==> src/rtl/calc_ck_pkg.sv <==
// Shared constants and helpers for the LABS C_k correlation leaf.
// The popcount width and the result width are derived here.
package calc_ck_pkg;

    localparam int Z_WIDTH = 8;

    // Ceiling log2; used for the popcount width as clog2(width + 1).
    function automatic int clog2(input int value);
        int result;
        int remaining;
        result = 0;
        remaining = value - 1;
        while (remaining > 0) begin
            result = result + 1;
            remaining = remaining >> 1;
        end
        return result;
    endfunction

endpackage

==> src/rtl/calc_ck_popcount.sv <==
// Combinational popcount built as a balanced adder tree.
// The module splits its input in halves and recurses until single bits remain.
module calc_ck_popcount
    import calc_ck_pkg::*;
#(
    parameter int WIDTH = 40
) (
    input  logic [WIDTH-1:0]             bits,
    output logic [clog2(WIDTH+1)-1:0]    count
);

    localparam int OUT_W = clog2(WIDTH + 1);

    generate
        if (WIDTH == 1) begin : g_leaf
            assign count = bits;
        end else begin : g_split
            localparam int LO_W  = WIDTH / 2;
            localparam int HI_W  = WIDTH - LO_W;
            localparam int LO_CW = clog2(LO_W + 1);
            localparam int HI_CW = clog2(HI_W + 1);

            logic [LO_CW-1:0] lo_count;
            logic [HI_CW-1:0] hi_count;

            calc_ck_popcount #(.WIDTH(LO_W)) u_lo (
                .bits  (bits[LO_W-1:0]),
                .count (lo_count)
            );

            calc_ck_popcount #(.WIDTH(HI_W)) u_hi (
                .bits  (bits[WIDTH-1:LO_W]),
                .count (hi_count)
            );

            // Both halves are zero-extended to the full count width before adding.
            assign count = OUT_W'(lo_count) + OUT_W'(hi_count);
        end
    endgenerate

endmodule

==> src/rtl/calc_ck.sv <==
// One C_k correlation term: z = SEQ_WIDTH - 2*popcount(a ^ b), registered.
// Partial sums from several instances are added modulo 256 downstream.
module calc_ck
    import calc_ck_pkg::*;
#(
    parameter int SEQ_WIDTH = 40
) (
    input  logic                 clk,
    input  logic                 rst,
    input  logic [SEQ_WIDTH-1:0] a,
    input  logic [SEQ_WIDTH-1:0] b,
    output logic [Z_WIDTH-1:0]   z
);

    localparam int M_W = clog2(SEQ_WIDTH + 1);

    logic [SEQ_WIDTH-1:0] diff;
    logic [M_W-1:0]       mismatches;
    logic [Z_WIDTH-1:0]   sum_next;
    logic [Z_WIDTH-1:0]   z_reg = '0;

    // A mismatching bit pair contributes -1 instead of +1, hence the factor of two.
    assign diff = a ^ b;

    calc_ck_popcount #(.WIDTH(SEQ_WIDTH)) u_popcount (
        .bits  (diff),
        .count (mismatches)
    );

    assign sum_next = Z_WIDTH'(SEQ_WIDTH) - (Z_WIDTH'(mismatches) << 1);

    always_ff @(posedge clk) begin
        if (!rst) begin
            z_reg <= '0;
        end else begin
            z_reg <= sum_next;
        end
    end

    assign z = z_reg;

endmodule

==> config.mk <==
export PLATFORM = asap7
export DESIGN_NAME = calc_ck
export DESIGN_NICKNAME = d
export VERILOG_FILES = /design/src/rtl/calc_ck_pkg.sv /design/src/rtl/calc_ck_popcount.sv /design/src/rtl/calc_ck.sv
export SDC_FILE = /design/constraint.sdc
export NUM_CORES = 1
export LEC_CHECK = 0
export BUFFER_PORTS_ARGS = -buffer_cell BUFx2_ASAP7_75t_R
export CORE_ASPECT_RATIO = 1.5
export CORE_MARGIN = 2
export CORE_UTILIZATION = 47
export CORNER = BC
export DETAILED_ROUTE_END_ITERATION = 10
export GPL_TIMING_DRIVEN = 0
export PLACE_DENSITY_LB_ADDON = 0.12
export SLEW_MARGIN = 30
export SYNTH_ARGS = -nofsm -noshare
export SYNTH_HDL_FRONTEND = slang
export SYNTH_SLANG_ARGS = --single-unit
export TNS_END_PERCENT = 50
==> constraint.sdc <==
# times in ps, capacitances in fF
create_clock -name clk -period 970 [get_ports clk]
set_clock_uncertainty 20 [all_clocks]
set_input_delay 194 -clock clk [delete_from_list [all_inputs] [get_ports clk]]
set_output_delay 194 -clock clk [all_outputs]
set_load 2 [all_outputs]
Word-level counts from Yosys, hierarchy flattened
Index checks and enable logic that the tools add are counted.
{"block": "totals", "elab_cells": 42, "output_inout_bits": 8, "ff_bits": 8, "in_bits": 82}
{"block": "classes", "bitwise_logic": 1, "n_addsub": 40}
{"operator": "XOR 40 bit", "count": 1}
{"operator": "adder 1 x 1 -> 2 bit", "count": 16}
{"operator": "adder 2 x 2 -> 3 bit", "count": 8}
{"operator": "adder 1 x 2 -> 2 bit", "count": 8}
{"operator": "adder 3 x 3 -> 4 bit", "count": 4}
{"operator": "adder 4 x 4 -> 5 bit", "count": 2}
{"operator": "subtractor 6 x 7 -> 8 bit (first input constant)", "count": 1}
{"operator": "adder 5 x 5 -> 6 bit", "count": 1}

Logic depth before layout (Yosys ltp)
Gate-level depths: netlist of run 1.
{"block": "logic_depth", "depth_word": 8, "mapped_depth": 23, "ltp_nobuf": 23}

Modules after synthesis
From an unflattened synthesis of run 1, not the netlist that was laid out.
{"block": "unflattened", "hier_cells": 302, "area_unflattened_um2": 38.404}
{"mod": "calc_ck", "n_inst": 1, "cells_per_inst": 74, "area_each_um2": 10.804, "seq_area_each_um2": 2.041}
{"mod": "calc_ck_popcount at u_popcount.g_split.u_hi.g_split.u_hi ...", "n_inst": 4, "cells_per_inst": 10, "area_each_um2": 1.312, "seq_area_each_um2": 0.000}
{"mod": "calc_ck_popcount at u_popcount.g_split.u_hi.g_split.u_hi.g_split.u_hi ...", "n_inst": 8, "cells_per_inst": 5, "area_each_um2": 0.554, "seq_area_each_um2": 0.000}
{"mod": "calc_ck_popcount at u_popcount.g_split.u_hi ...", "n_inst": 2, "cells_per_inst": 16, "area_each_um2": 2.143, "seq_area_each_um2": 0.000}
{"mod": "calc_ck_popcount at u_popcount.g_split.u_hi.g_split.u_hi.g_split.u_hi.g_split.u_hi.g_split.u_hi ...", "n_inst": 16, "cells_per_inst": 2, "area_each_um2": 0.262, "seq_area_each_um2": 0.000}
{"mod": "calc_ck_popcount at u_popcount.g_split.u_hi.g_split.u_hi.g_split.u_hi.g_split.u_hi ...", "n_inst": 8, "cells_per_inst": 3, "area_each_um2": 0.481, "seq_area_each_um2": 0.000}
{"mod": "calc_ck_popcount at u_popcount.g_split.u_hi.g_split.u_hi.g_split.u_hi.g_split.u_hi.g_split.u_hi.g_split.u_hi ...", "n_inst": 40, "cells_per_inst": 1, "area_each_um2": 0.073, "seq_area_each_um2": 0.000}
{"mod": "calc_ck_popcount at u_popcount", "n_inst": 1, "cells_per_inst": 20, "area_each_um2": 2.668, "seq_area_each_um2": 0.000}

Worst setup path before layout of run 1
Ideal clock, no wire load.
{"block": "synth_timing", "path_type": "in2reg", "start": "in b[1]", "end": "reg z_reg[5] (netlist: z[5])", "t_arrival_ps": 752.6, "t_required_ps": 935.0, "path_stages": 21, "path_slack_ps": 182.4, "setup_time_ps": 15.0, "path_buffers": 0, "path_cell_list": "XOR2x2 FAx1 INVx1 FAx1 INVx1 FAx1 INVx1 FAx1 INVx1 FAx1 INVx1 FAx1 INVx1 FAx1 FAx1 FAx1 INVx1 OA21x2 OR2x4 FAx1 AND2x2"}
{"block": "synth_between", "elab_chain_len": 7}
{"item": "start: declaration", "line": "calc_ck.sv:11", "rtl": "input logic [SEQ_WIDTH-1:0] b,"}
{"item": "XOR 40 bit", "line": "calc_ck.sv:23", "rtl": "assign diff = a ^ b;"}
{"item": "adder 1 x 1 -> 2 bit", "line": "calc_ck_popcount.sv:37", "rtl": "assign count = OUT_W'(lo_count) + OUT_W'(hi_count);"}
{"item": "adder 2 x 2 -> 3 bit", "line": "calc_ck_popcount.sv:37"}
{"item": "adder 3 x 3 -> 4 bit", "line": "calc_ck_popcount.sv:37"}
{"item": "adder 4 x 4 -> 5 bit", "line": "calc_ck_popcount.sv:37"}
{"item": "adder 5 x 5 -> 6 bit", "line": "calc_ck_popcount.sv:37"}
{"item": "subtractor 6 x 7 -> 8 bit", "line": "calc_ck.sv:30", "rtl": "assign sum_next = Z_WIDTH'(SEQ_WIDTH) - (Z_WIDTH'(mismatches) << 1);"}
{"item": "named net sum_next[5]", "line": "calc_ck.sv:19", "rtl": "logic [Z_WIDTH-1:0] sum_next;"}
{"item": "end signal: assignment", "line": "calc_ck.sv:36", "rtl": "z_reg <= sum_next;"}
{"item": "end: declaration", "line": "calc_ck.sv:20", "rtl": "logic [Z_WIDTH-1:0] z_reg = '0;"}
The timed path passes the listed nets, and every way through them passes these cells.
A chain may end at the register's enable or synchronous reset.

Worst setup path in the final report of run 1
Ends and elaborated chain as after synthesis.

==> results of run 1 <==
-- cell families (layout without fill, tap and decap cells) --
group | after synthesis | in the layout | share of synthesized area [%]
XOR/XNOR | 50 | 50 | 37.9
AO/OA/AOI/OAI | 9 | 9 | 4.71
buffers and inverters | 51 | 142 | 10.7
other | 1 | 1 | 0.205
flip-flops | 6 | 6 | 8.19
adder cells (fa/ha/maj) | 34 | 34 | 32.2
AND/OR/NAND/NOR | 13 | 13 | 6.14
-- final cells by class --
| class | instances | area, sq um | share of cell area (%) |
|---|---|---|---|
| Tie cell | 1 | 0.0437 | 0.147 |
| Inverter | 49 | 2.14 | 7.22 |
| Timing Repair Buffer | 88 | 6.42 | 21.6 |
| Buffer | 2 | 0.146 | 0.491 |
| Tap cell | 58 | 1.69 | 5.70 |
| Clock buffer | 3 | 0.219 | 0.737 |
| Sequential cell | 6 | 1.75 | 5.89 |
| Multi-Input combinational cell | 106 | 17.3 | 58.2 |
-- metal layers --
layer  routed length (microns)  track usage [%]  part of all wire, %  vias to the layer above
M5                          80             5.14                   19                        0
M2                         105             6.80                   25                      723
M1                           -                -                    -                      563
M4                          55             2.58                   13                       53
M6                           0                0                    0                        0
M7                           0                0                    0                        -
M3                         180             9.33                   43                      105
-- worst max path at each step --
stage / cells past startpoint / slack, ps / endpoint / startpoint
final: 22 / 174 / z[5]$_SDFF_PN0_ / b[1]
after floorplan: 21 / 182 / z[5]$_SDFF_PN0_ / b[1]
after global routing: 22 / 140 / z[5]$_SDFF_PN0_ / b[1]
after global placement: 22 / 140 / z[5]$_SDFF_PN0_ / b[1]
after CTS: 22 / 170 / z[5]$_SDFF_PN0_ / b[1]
after detailed placement: 22 / 139 / z[5]$_SDFF_PN0_ / b[1]
-- Yosys cell counts --
cell type  number
MAJx2           1
OR2x4           2
XNOR2x1         4
FAx1           33
INVx1          49
BUFx2           2
TIELOx1         1
DFFHQNx1        6
AND3x1          1
NOR2x1          4
OR3x4           1
XNOR2x2         5
AND2x4          1
XOR2x2         40
AND2x2          3
OR4x1           1
OA21x2          3
AOI21x1         1
OAI22x1         1
XOR2x1          1
AO21x1          1
OAI21x1         3
-- per-stage QoR --
step	area [sq um]	setup WS (ps)
floorplan	21.4	182
global placement	29.5	140
detailed placement	29.5	139
CTS	29.7	170
global route	29.7	140
finish	29.7	174
==> summary.md, run 1 <==
| Metric | Value |
|---|---|
| Layout cell share with drive strength beyond 1 | `58.4%` |
| Global-route wire length before repair | `732 microns` |
| Worst EP required | `967 ps` |
| Antenna-violating nets left | `0` |
| Die width | `9.50 microns` |
| Area leader, netlist | `FAx1` |
| Post_cts resized | `0` |
| Post-layout minimum cycle time | `796 ps` |
| Worst-Margin Slew | `110 ps` |
| I/O pin count | `90` |
| Area contributors post-synth | `FAx1, XOR2x2, INVx1, DFFHQNx1, XNOR2x2` |
| Pins Over Slew Limit | `0` |
| CTS H-Tree Depth | `1` |
| Max-cap violations | `0` |
| Outcome | `finished clean` |
| Number of buffers created by CTS | `3` |
| Placed cells | `310` |
| Chip height | `12.3 microns` |
| CP max-delay cell | `FAx1` |
| GRT Total Usage | `4.81%` |
| Drt drc | `0` |
| CP max FO | `4` |
| FMAX | `1.26 GHz` |
| Iteration-0 DRC Markers | `24` |
| Hold_buf cts | `0` |
| Vias in the first global route | `1,739` |
| Grt ovf | `0` |
| Rows | `29` |
| Hold-critical path depth | `3` |
| CP startpoint kind | `input pin` |
| Final Hold Vio Count | `0` |
| Crit-path most repeated cell | `FAx1` |
| Vias post-DR | `1,444` |
| Max Root-Sink Buffers | `2` |
| Top delay family on crit path | `adder cells` |
| Hold Path Sink | `z[2]$_SDFF_PN0_` |
| Largest net degree at the start of global routing | `7` |
| Post-Synthesis Cells | `164` |
| Final WL | `422 microns` |
| Routed vias/inst | `4.61` |
| Yosys warns | `1` |
| Final setup fails | `0` |
| Crit Path Category | `input pin to register` |
| RSZ-0062 raised after global routing | `no` |
| Worst Hold Slack | `164 ps` |
| Part of the Yosys area used for sequential elements | `8.19%` |
| Worst setup EP type | `register` |
| Post-route setup TNS | `0 ps` |
| Max reg flops | `6` |
| Hold WC Path Type | `input pin to register` |
| Commonest non-fill, non-tap cell in the layout | `BUFx2` |
| Root buf cell | `BUFx2` |
| Layout net count | `372` |
| Syn_nets | `279` |
| Mapped Area | `21.4 sq um` |
| Fill cells | `253` |
| Commonest cells after routing, fill and taps aside | `BUFx2, INVx1, XOR2x2` |
| Drt pass-1 iters | `2` |
| Cell Chain, Critical Path | `BUFx2 > XOR2x2 > FAx1 > INVx1 > FAx1 > INVx1 > FAx1 > INVx1 > FAx1 > INVx1 > FAx1 > INVx1 > FAx1 > INVx1 > FAx1 > FAx1 > FAx1 > INVx1 > OA21x2 > OR2x4 > FAx1 > AND2x2` |
| Min-delay src | `rst` |
| Top-area cell type share of the netlist area | `31.5%` |
| Synthesis-stage register bit count | `6` |
| Critical Path AT | `793 ps` |
| Final non-filler cell total | `313` |
| Mean Syn Cell Area | `0.130 sq um` |
| Initial Utilization | `50.5%` |
| Fin crit share | `82.1%` |
| Port Buffers | `88` |
| Unique masters post-synth | `22` |
| Diode count | `0` |
| Post-CTS Setup Bufs | `0` |
| Area Overhead vs Synth | `39.0%` |
| Clock slew seen by the registers of the worst setup and hold paths | `9 ps` |
| CTS tree | `done` |
| Crit path largest cell delay | `66 ps` |
| Core area | `42.3 sq um` |
| Core Util, Final | `70.2%` |
| Avg WL per Cell | `1.35 microns` |
| HPWL after DPL | `444 microns` |
| Final Wtd Congestion | `0.531` |
| Die area | `116 sq um` |
| Worst rel slew slack | `65.7%` |
| Clk sink count | `6` |
| CP Buf/Inv Count | `8` |
Power of run 1 is left out: the tool's default activity adds up to more than one toggle a clock period on the data nets, which glitch-free logic cannot reach.
==> inputs of run 2 (changes only) <==
clock period = 760 ps   (was 970 ps; I/O delays follow)
==> run 2 against run 1 <==
Utilization increased by 2.2 points. Sequential share of layout area decreased by 0.18 points. Non-clock buffer count increased by 5. Clock-buffer cell count unchanged. Worst setup slack got worse by 140 ps. Hold slack got worse by 42 ps. Sequential cell count unchanged. Global-route usage unchanged.
==> summary.md, run 2 (same netlist as run 1, synthesis figures left out) <==
| Metric | Value |
|---|---|
| Vias post-DR | `1,457 (+0.90%)` |
| Die area | `116 sq um (unchanged)` |
| Min-delay src | `rst` |
| Cell Chain, Critical Path | `BUFx6f > XNOR2x2 > FAx1 > FAx1 > INVx1 > FAx1 > INVx1 > FAx1 > INVx1 > FAx1 > INVx1 > FAx1 > INVx1 > FAx1 > OR2x4 > FAx1 > FAx1 > BUFx3 > INVx2 > OA21x2 > OR2x6 > FAx1 > AND2x2` |
| Commonest non-fill, non-tap cell in the layout | `BUFx2` |
| Outcome | `finished clean` |
| Max Root-Sink Buffers | `2 (unchanged)` |
| Clk sink count | `6 (unchanged)` |
| Pins Over Slew Limit | `0 (unchanged)` |
| CP Launch Point | `a[7]` |
| Die width | `9.50 microns (unchanged)` |
| Post-layout minimum cycle time | `731 ps` |
| Area Overhead vs Synth | `43.3%` |
| Crit Path Category | `input pin to register` |
| Core area | `42.3 sq um (unchanged)` |
| Drt pass-1 iters | `2 (unchanged)` |
| Chip height | `12.3 microns (unchanged)` |
| RSZ-0062 raised after global routing | `yes` |
| Drt drc | `0 (unchanged)` |
| Final setup fails | `0 (unchanged)` |
| HPWL after DPL | `444 microns (unchanged)` |
| Fin crit share | `96.2%` |
| CP Buf/Inv Count | `8 (unchanged)` |
| Critical Path AT | `728 ps (-65 ps)` |
| CTS tree | `done` |
| Clock slew seen by the registers of the worst setup and hold paths | `9 ps (about the same)` |
| Worst rel slew slack | `76.9% (+11 points)` |
| FMAX | `1.37 GHz` |
| Grt ovf | `0 (unchanged)` |
| CP max-delay cell | `FAx1` |
| Worst-Margin Slew | `74.1 ps (-35.8 ps)` |
| Vias in the first global route | `1,739 (unchanged)` |
| Hold WC Path Type | `input pin to register` |
| Initial Utilization | `50.5% (unchanged)` |
| CP max FO | `3 (-1)` |
| Worst setup EP type | `register` |
| Top delay family on crit path | `adder cells` |
| Rows | `29 (unchanged)` |
| Layout net count | `377 (+1.3%)` |
| Max-cap violations | `0 (unchanged)` |
| Layout cell share with drive strength beyond 1 | `59.6% (+1.2 points)` |
| Max reg flops | `6 (unchanged)` |
| Final Hold Vio Count | `0 (unchanged)` |
| Routed vias/inst | `4.58 (-0.69%)` |
| Commonest cells after routing, fill and taps aside | `BUFx2, INVx1, XOR2x2` |
| Crit path largest cell delay | `48 ps (-18 ps)` |
| Antenna-violating nets left | `0 (unchanged)` |
| I/O pin count | `90 (unchanged)` |
| GRT Total Usage | `4.81% (unchanged)` |
| DP Area | `29.5 sq um (unchanged)` |
| Diode count | `0 (unchanged)` |
| Root buf cell | `BUFx2` |
| Global-route wire length before repair | `732 microns (unchanged)` |
| Crit-path most repeated cell | `FAx1` |
| Port Buffers | `88 (unchanged)` |
| Worst EP required | `757 ps (-210 ps)` |
| Final WL | `429 microns (+1.7%)` |
| Final instance area | `30.6 sq um (+3.1%)` |
| Iteration-0 DRC Markers | `20 (-17%)` |
| CP startpoint kind | `input pin` |
| Largest net degree at the start of global routing | `7 (unchanged)` |
| Final Wtd Congestion | `0.531 (unchanged)` |
| Avg WL per Cell | `1.35 microns (about the same)` |
| CTS H-Tree Depth | `1 (unchanged)` |
| Number of buffers created by CTS | `3 (unchanged)` |
==> run 2: cell count changes in the layout (fill, tap and decap cells not counted), sizes merged <==
| cell | previous run | this run |
|---|---|---|
| BUF | 93 | 98 |
==> run 2: cell type report <==
class | instances | area, sq um
Inverter | 49 | 2.16
Tie cell | 1 | 0.0437
Sequential cell | 6 | 1.75
Timing Repair Buffer | 93 | 7.26
Tap cell | 58 | 1.69
Multi-Input combinational cell | 106 | 17.3
Fill cell | 248 | 11.7
Clock buffer | 3 | 0.219
Buffer | 2 | 0.146
==> run 2: path summary, 6_finish.rpt <==
path                         endpoint  slack [ps]  depth (start not counted)
worst min-delay path  z[2]$_SDFF_PN0_         123                          3
worst max-delay path  z[5]$_SDFF_PN0_          29                         23
==> run 2: repair_timing <==
action,4_1_cts,5_1_grt
hold buffers,0,0
resized for setup,0,20
endpoints found under the setup margin,0,2
setup buffers,0,5
==> run 2: tightest hold or removal path: cells and delay by family <==
kind | cells | cell delay, ps
buffers and inverters | 1 | 15
AO/OA/AOI/OAI | 2 | 12
==> run 2: layer usage <==
metal | up-vias | GRT usage (%) | wire [microns]
M2 | 728 | 6.80 | 106
M4 | 53 | 2.58 | 55
M1 | 573 | - | -
M3 | 103 | 9.33 | 187
M6 | 0 | 0 | 0
M7 | - | 0 | 0
M5 | 0 | 5.14 | 80
==> run 2: per-stage QoR <==
stage | std cells | TNS (ps) | utilization (%) | hold WS (ps) | worst slack (ps)
floorplan | 164 | 0 | - | 131 | 14.4
global placement | 310 | -47.8 | 69.7 | 150 | -28.0
detailed placement | 310 | -50.7 | 69.7 | 151 | -29.3
CTS | 313 | 0 | 70.2 | 123 | 1.58
global route | 318 | -2.59 | 72.4 | 123 | -2.59
finish | 318 | 0 | 72.4 | 123 | 29.0
Power of run 2 is left out for the same reason.
==> inputs of run 3 (changes only) <==
BUFFER_PORTS_ARGS = -buffer_cell BUFx4_ASAP7_75t_R   (was -buffer_cell BUFx2_ASAP7_75t_R)
==> run 3 against run 2 <==
Utilization is 5.6 points higher. Critical path depth is 1 lower. Sequential share of layout area is 0.41 points lower. First-iteration DRC count is 40% lower. Largest cell class unchanged.
==> summary.md, run 3 (same netlist as run 1, synthesis figures left out) <==
| Metric | Value |
|---|---|
| Outcome | `finished clean` |
| Final WL | `442 microns (+3.0%)` |
| Worst EP required | `756 ps (about the same)` |
| Clock slew seen by the registers of the worst setup and hold paths | `9 ps (about the same)` |
| CP max FO | `2 (-1)` |
| Diode count | `0 (unchanged)` |
| M3 WL | `203 microns (+8.6%)` |
| HPWL after DPL | `458 microns (+3.1%)` |
| Worst Setup EP | `z[5]$_SDFF_PN0_` |
| Fill cells | `228 (-8.1%)` |
| Global-route wire length before repair | `725 microns (-0.96%)` |
| Layout net count | `380 (+0.80%)` |
| Core Util, Final | `77.9% (+5.6 points)` |
| Max Root-Sink Buffers | `2 (unchanged)` |
| Pins Over Slew Limit | `0 (unchanged)` |
| Crit path largest cell delay | `52 ps (+4 ps)` |
| Final Wtd Congestion | `0.532 (+0.19%)` |
| Area Overhead vs Synth | `54.3%` |
| Core area | `42.3 sq um (unchanged)` |
| Max reg flops | `6 (unchanged)` |
| I/O pin count | `90 (unchanged)` |
| Rows | `29 (unchanged)` |
| Critical Path AT | `734 ps (+6 ps)` |
| CP max-delay cell | `FAx1` |
| CTS tree | `done` |
| Commonest cells after routing, fill and taps aside | `BUFx4, INVx1, XOR2x2` |
| CP startpoint kind | `input pin` |
| WL M4 | `52 microns (-5.5%)` |
| Vias in the first global route | `1,701 (-2.2%)` |
| Max-cap violations | `0 (unchanged)` |
| WL M2 | `110 microns (+3.8%)` |
| Cell Chain, Critical Path | `BUFx4 > XNOR2x2 > FAx1 > FAx1 > INVx1 > FAx1 > INVx1 > FAx1 > INVx1 > FAx1 > INVx1 > FAx1 > INVx1 > FAx1 > OR2x4 > FAx1 > FAx1 > INVx1 > OA21x2 > OR2x4 > FAx1 > AND2x2` |
| Final instance area | `33.0 sq um (+7.7%)` |
| Root buf cell | `BUFx2` |
| Commonest non-fill, non-tap cell in the layout | `BUFx4` |
| Largest net degree at the start of global routing | `7 (unchanged)` |
| Die width | `9.50 microns (unchanged)` |
| Drt pass-1 iters | `2 (unchanged)` |
| Hold_buf cts | `0 (unchanged)` |
| Number of buffers created by CTS | `3 (unchanged)` |
| Worst rel slew slack | `76.4% (-0.49 points)` |
| Avg WL per Cell | `1.38 microns (+2.1%)` |
| Crit Path Category | `input pin to register` |
| Layout cell share with drive strength beyond 1 | `59.7% (+0.080 points)` |
| Drt drc | `0 (unchanged)` |
| CTS H-Tree Depth | `1 (unchanged)` |
| Grt ovf | `0 (unchanged)` |
| Port Buffers | `88 (unchanged)` |
| Crit-path most repeated cell | `FAx1` |
| Worst setup EP type | `register` |
| Initial Utilization | `50.5% (unchanged)` |
| Clk sink count | `6 (unchanged)` |
| Worst-Margin Slew | `75.6 ps (+1.56 ps)` |
| Die area | `116 sq um (unchanged)` |
| Fin crit share | `97.0% (+0.83 points)` |
| Chip height | `12.3 microns (unchanged)` |
| Post-layout minimum cycle time | `737 ps (+6.33 ps)` |
| Vias post-DR | `1,448 (-0.62%)` |
| Routed vias/inst | `4.51 (-1.5%)` |
| Antenna-violating nets left | `0 (unchanged)` |
| Final setup fails | `0 (unchanged)` |
| Final Hold Vio Count | `0 (unchanged)` |
| Iteration-0 DRC Markers | `12 (-40%)` |
| Post-route setup TNS | `0 ps (unchanged)` |
| GRT Total Usage | `4.81% (about the same)` |
| FMAX | `1.36 GHz (-0.86%)` |
| CP Launch Point | `a[7]` |
| DP Area | `32.0 sq um (+8.7%)` |
| Hold WC Path Type | `input pin to register` |
## run 3: worst max-delay path, delay by kind of cell
kind | cells | cell delay, ps
AOI/OAI and AO/OA | 1 | 19
xor gates and xnor gates | 1 | 27
adders and majority gates | 10 | 368
buffers and inverters | 7 | 99
and+or+nand+nor | 3 | 66
## run 3: layer usage
layer | share of wire, % | track usage, % | vias to the layer above
M7 | 0 | 0 | -
M6 | 0 | 0 | 0
M5 | 17 | 4.79 | 2
M4 | 12 | 2.26 | 49
M3 | 46 | 9.69 | 92
M2 | 25 | 6.96 | 727
M1 | - | - | 578
## run 3: layout make-up
type                            instances  area (sq um)  area share (%)
Multi-Input combinational cell        106          17.3            52.4
Timing Repair Buffer                   96          9.68            29.4
Inverter                               49          2.14            6.50
Sequential cell                         6          1.75            5.31
Tap cell                               58          1.69            5.13
Clock buffer                            3         0.219           0.664
Buffer                                  2         0.146           0.442
Tie cell                                1        0.0437           0.133
## run 3: how the worst min path moves through the flow
stage,startpoint,slack [ps],endpoint,depth (start not counted)
floorplan,rst,131,z[2]$_SDFF_PN0_,2
global placement,rst,153,z[2]$_SDFF_PN0_,3
detailed placement,rst,153,z[2]$_SDFF_PN0_,3
CTS,rst,125,z[2]$_SDFF_PN0_,3
global route,rst,125,z[2]$_SDFF_PN0_,3
finish,rst,125,z[2]$_SDFF_PN0_,3
## run 3: repair_timing
item | 4_1_cts | 5_1_grt
gates cloned | 0 | 0
pin swaps | 2 | 7
endpoints found under the setup margin | 1 | 1
resized for setup | 0 | 0
setup buffers | 2 | 6
endpoints found under the hold margin | 0 | 0
## run 3: stage by stage
step                      setup WS (ps)  std cells  hold slack (ps)
final                              22.7        321              125
after global routing              -6.43        321              125
after CTS                          17.6        315              125
after detailed placement          -36.5        310              153
after global placement            -33.9        310              153
after floorplan                    14.4        164              131
Power of run 3 is left out for the same reason.
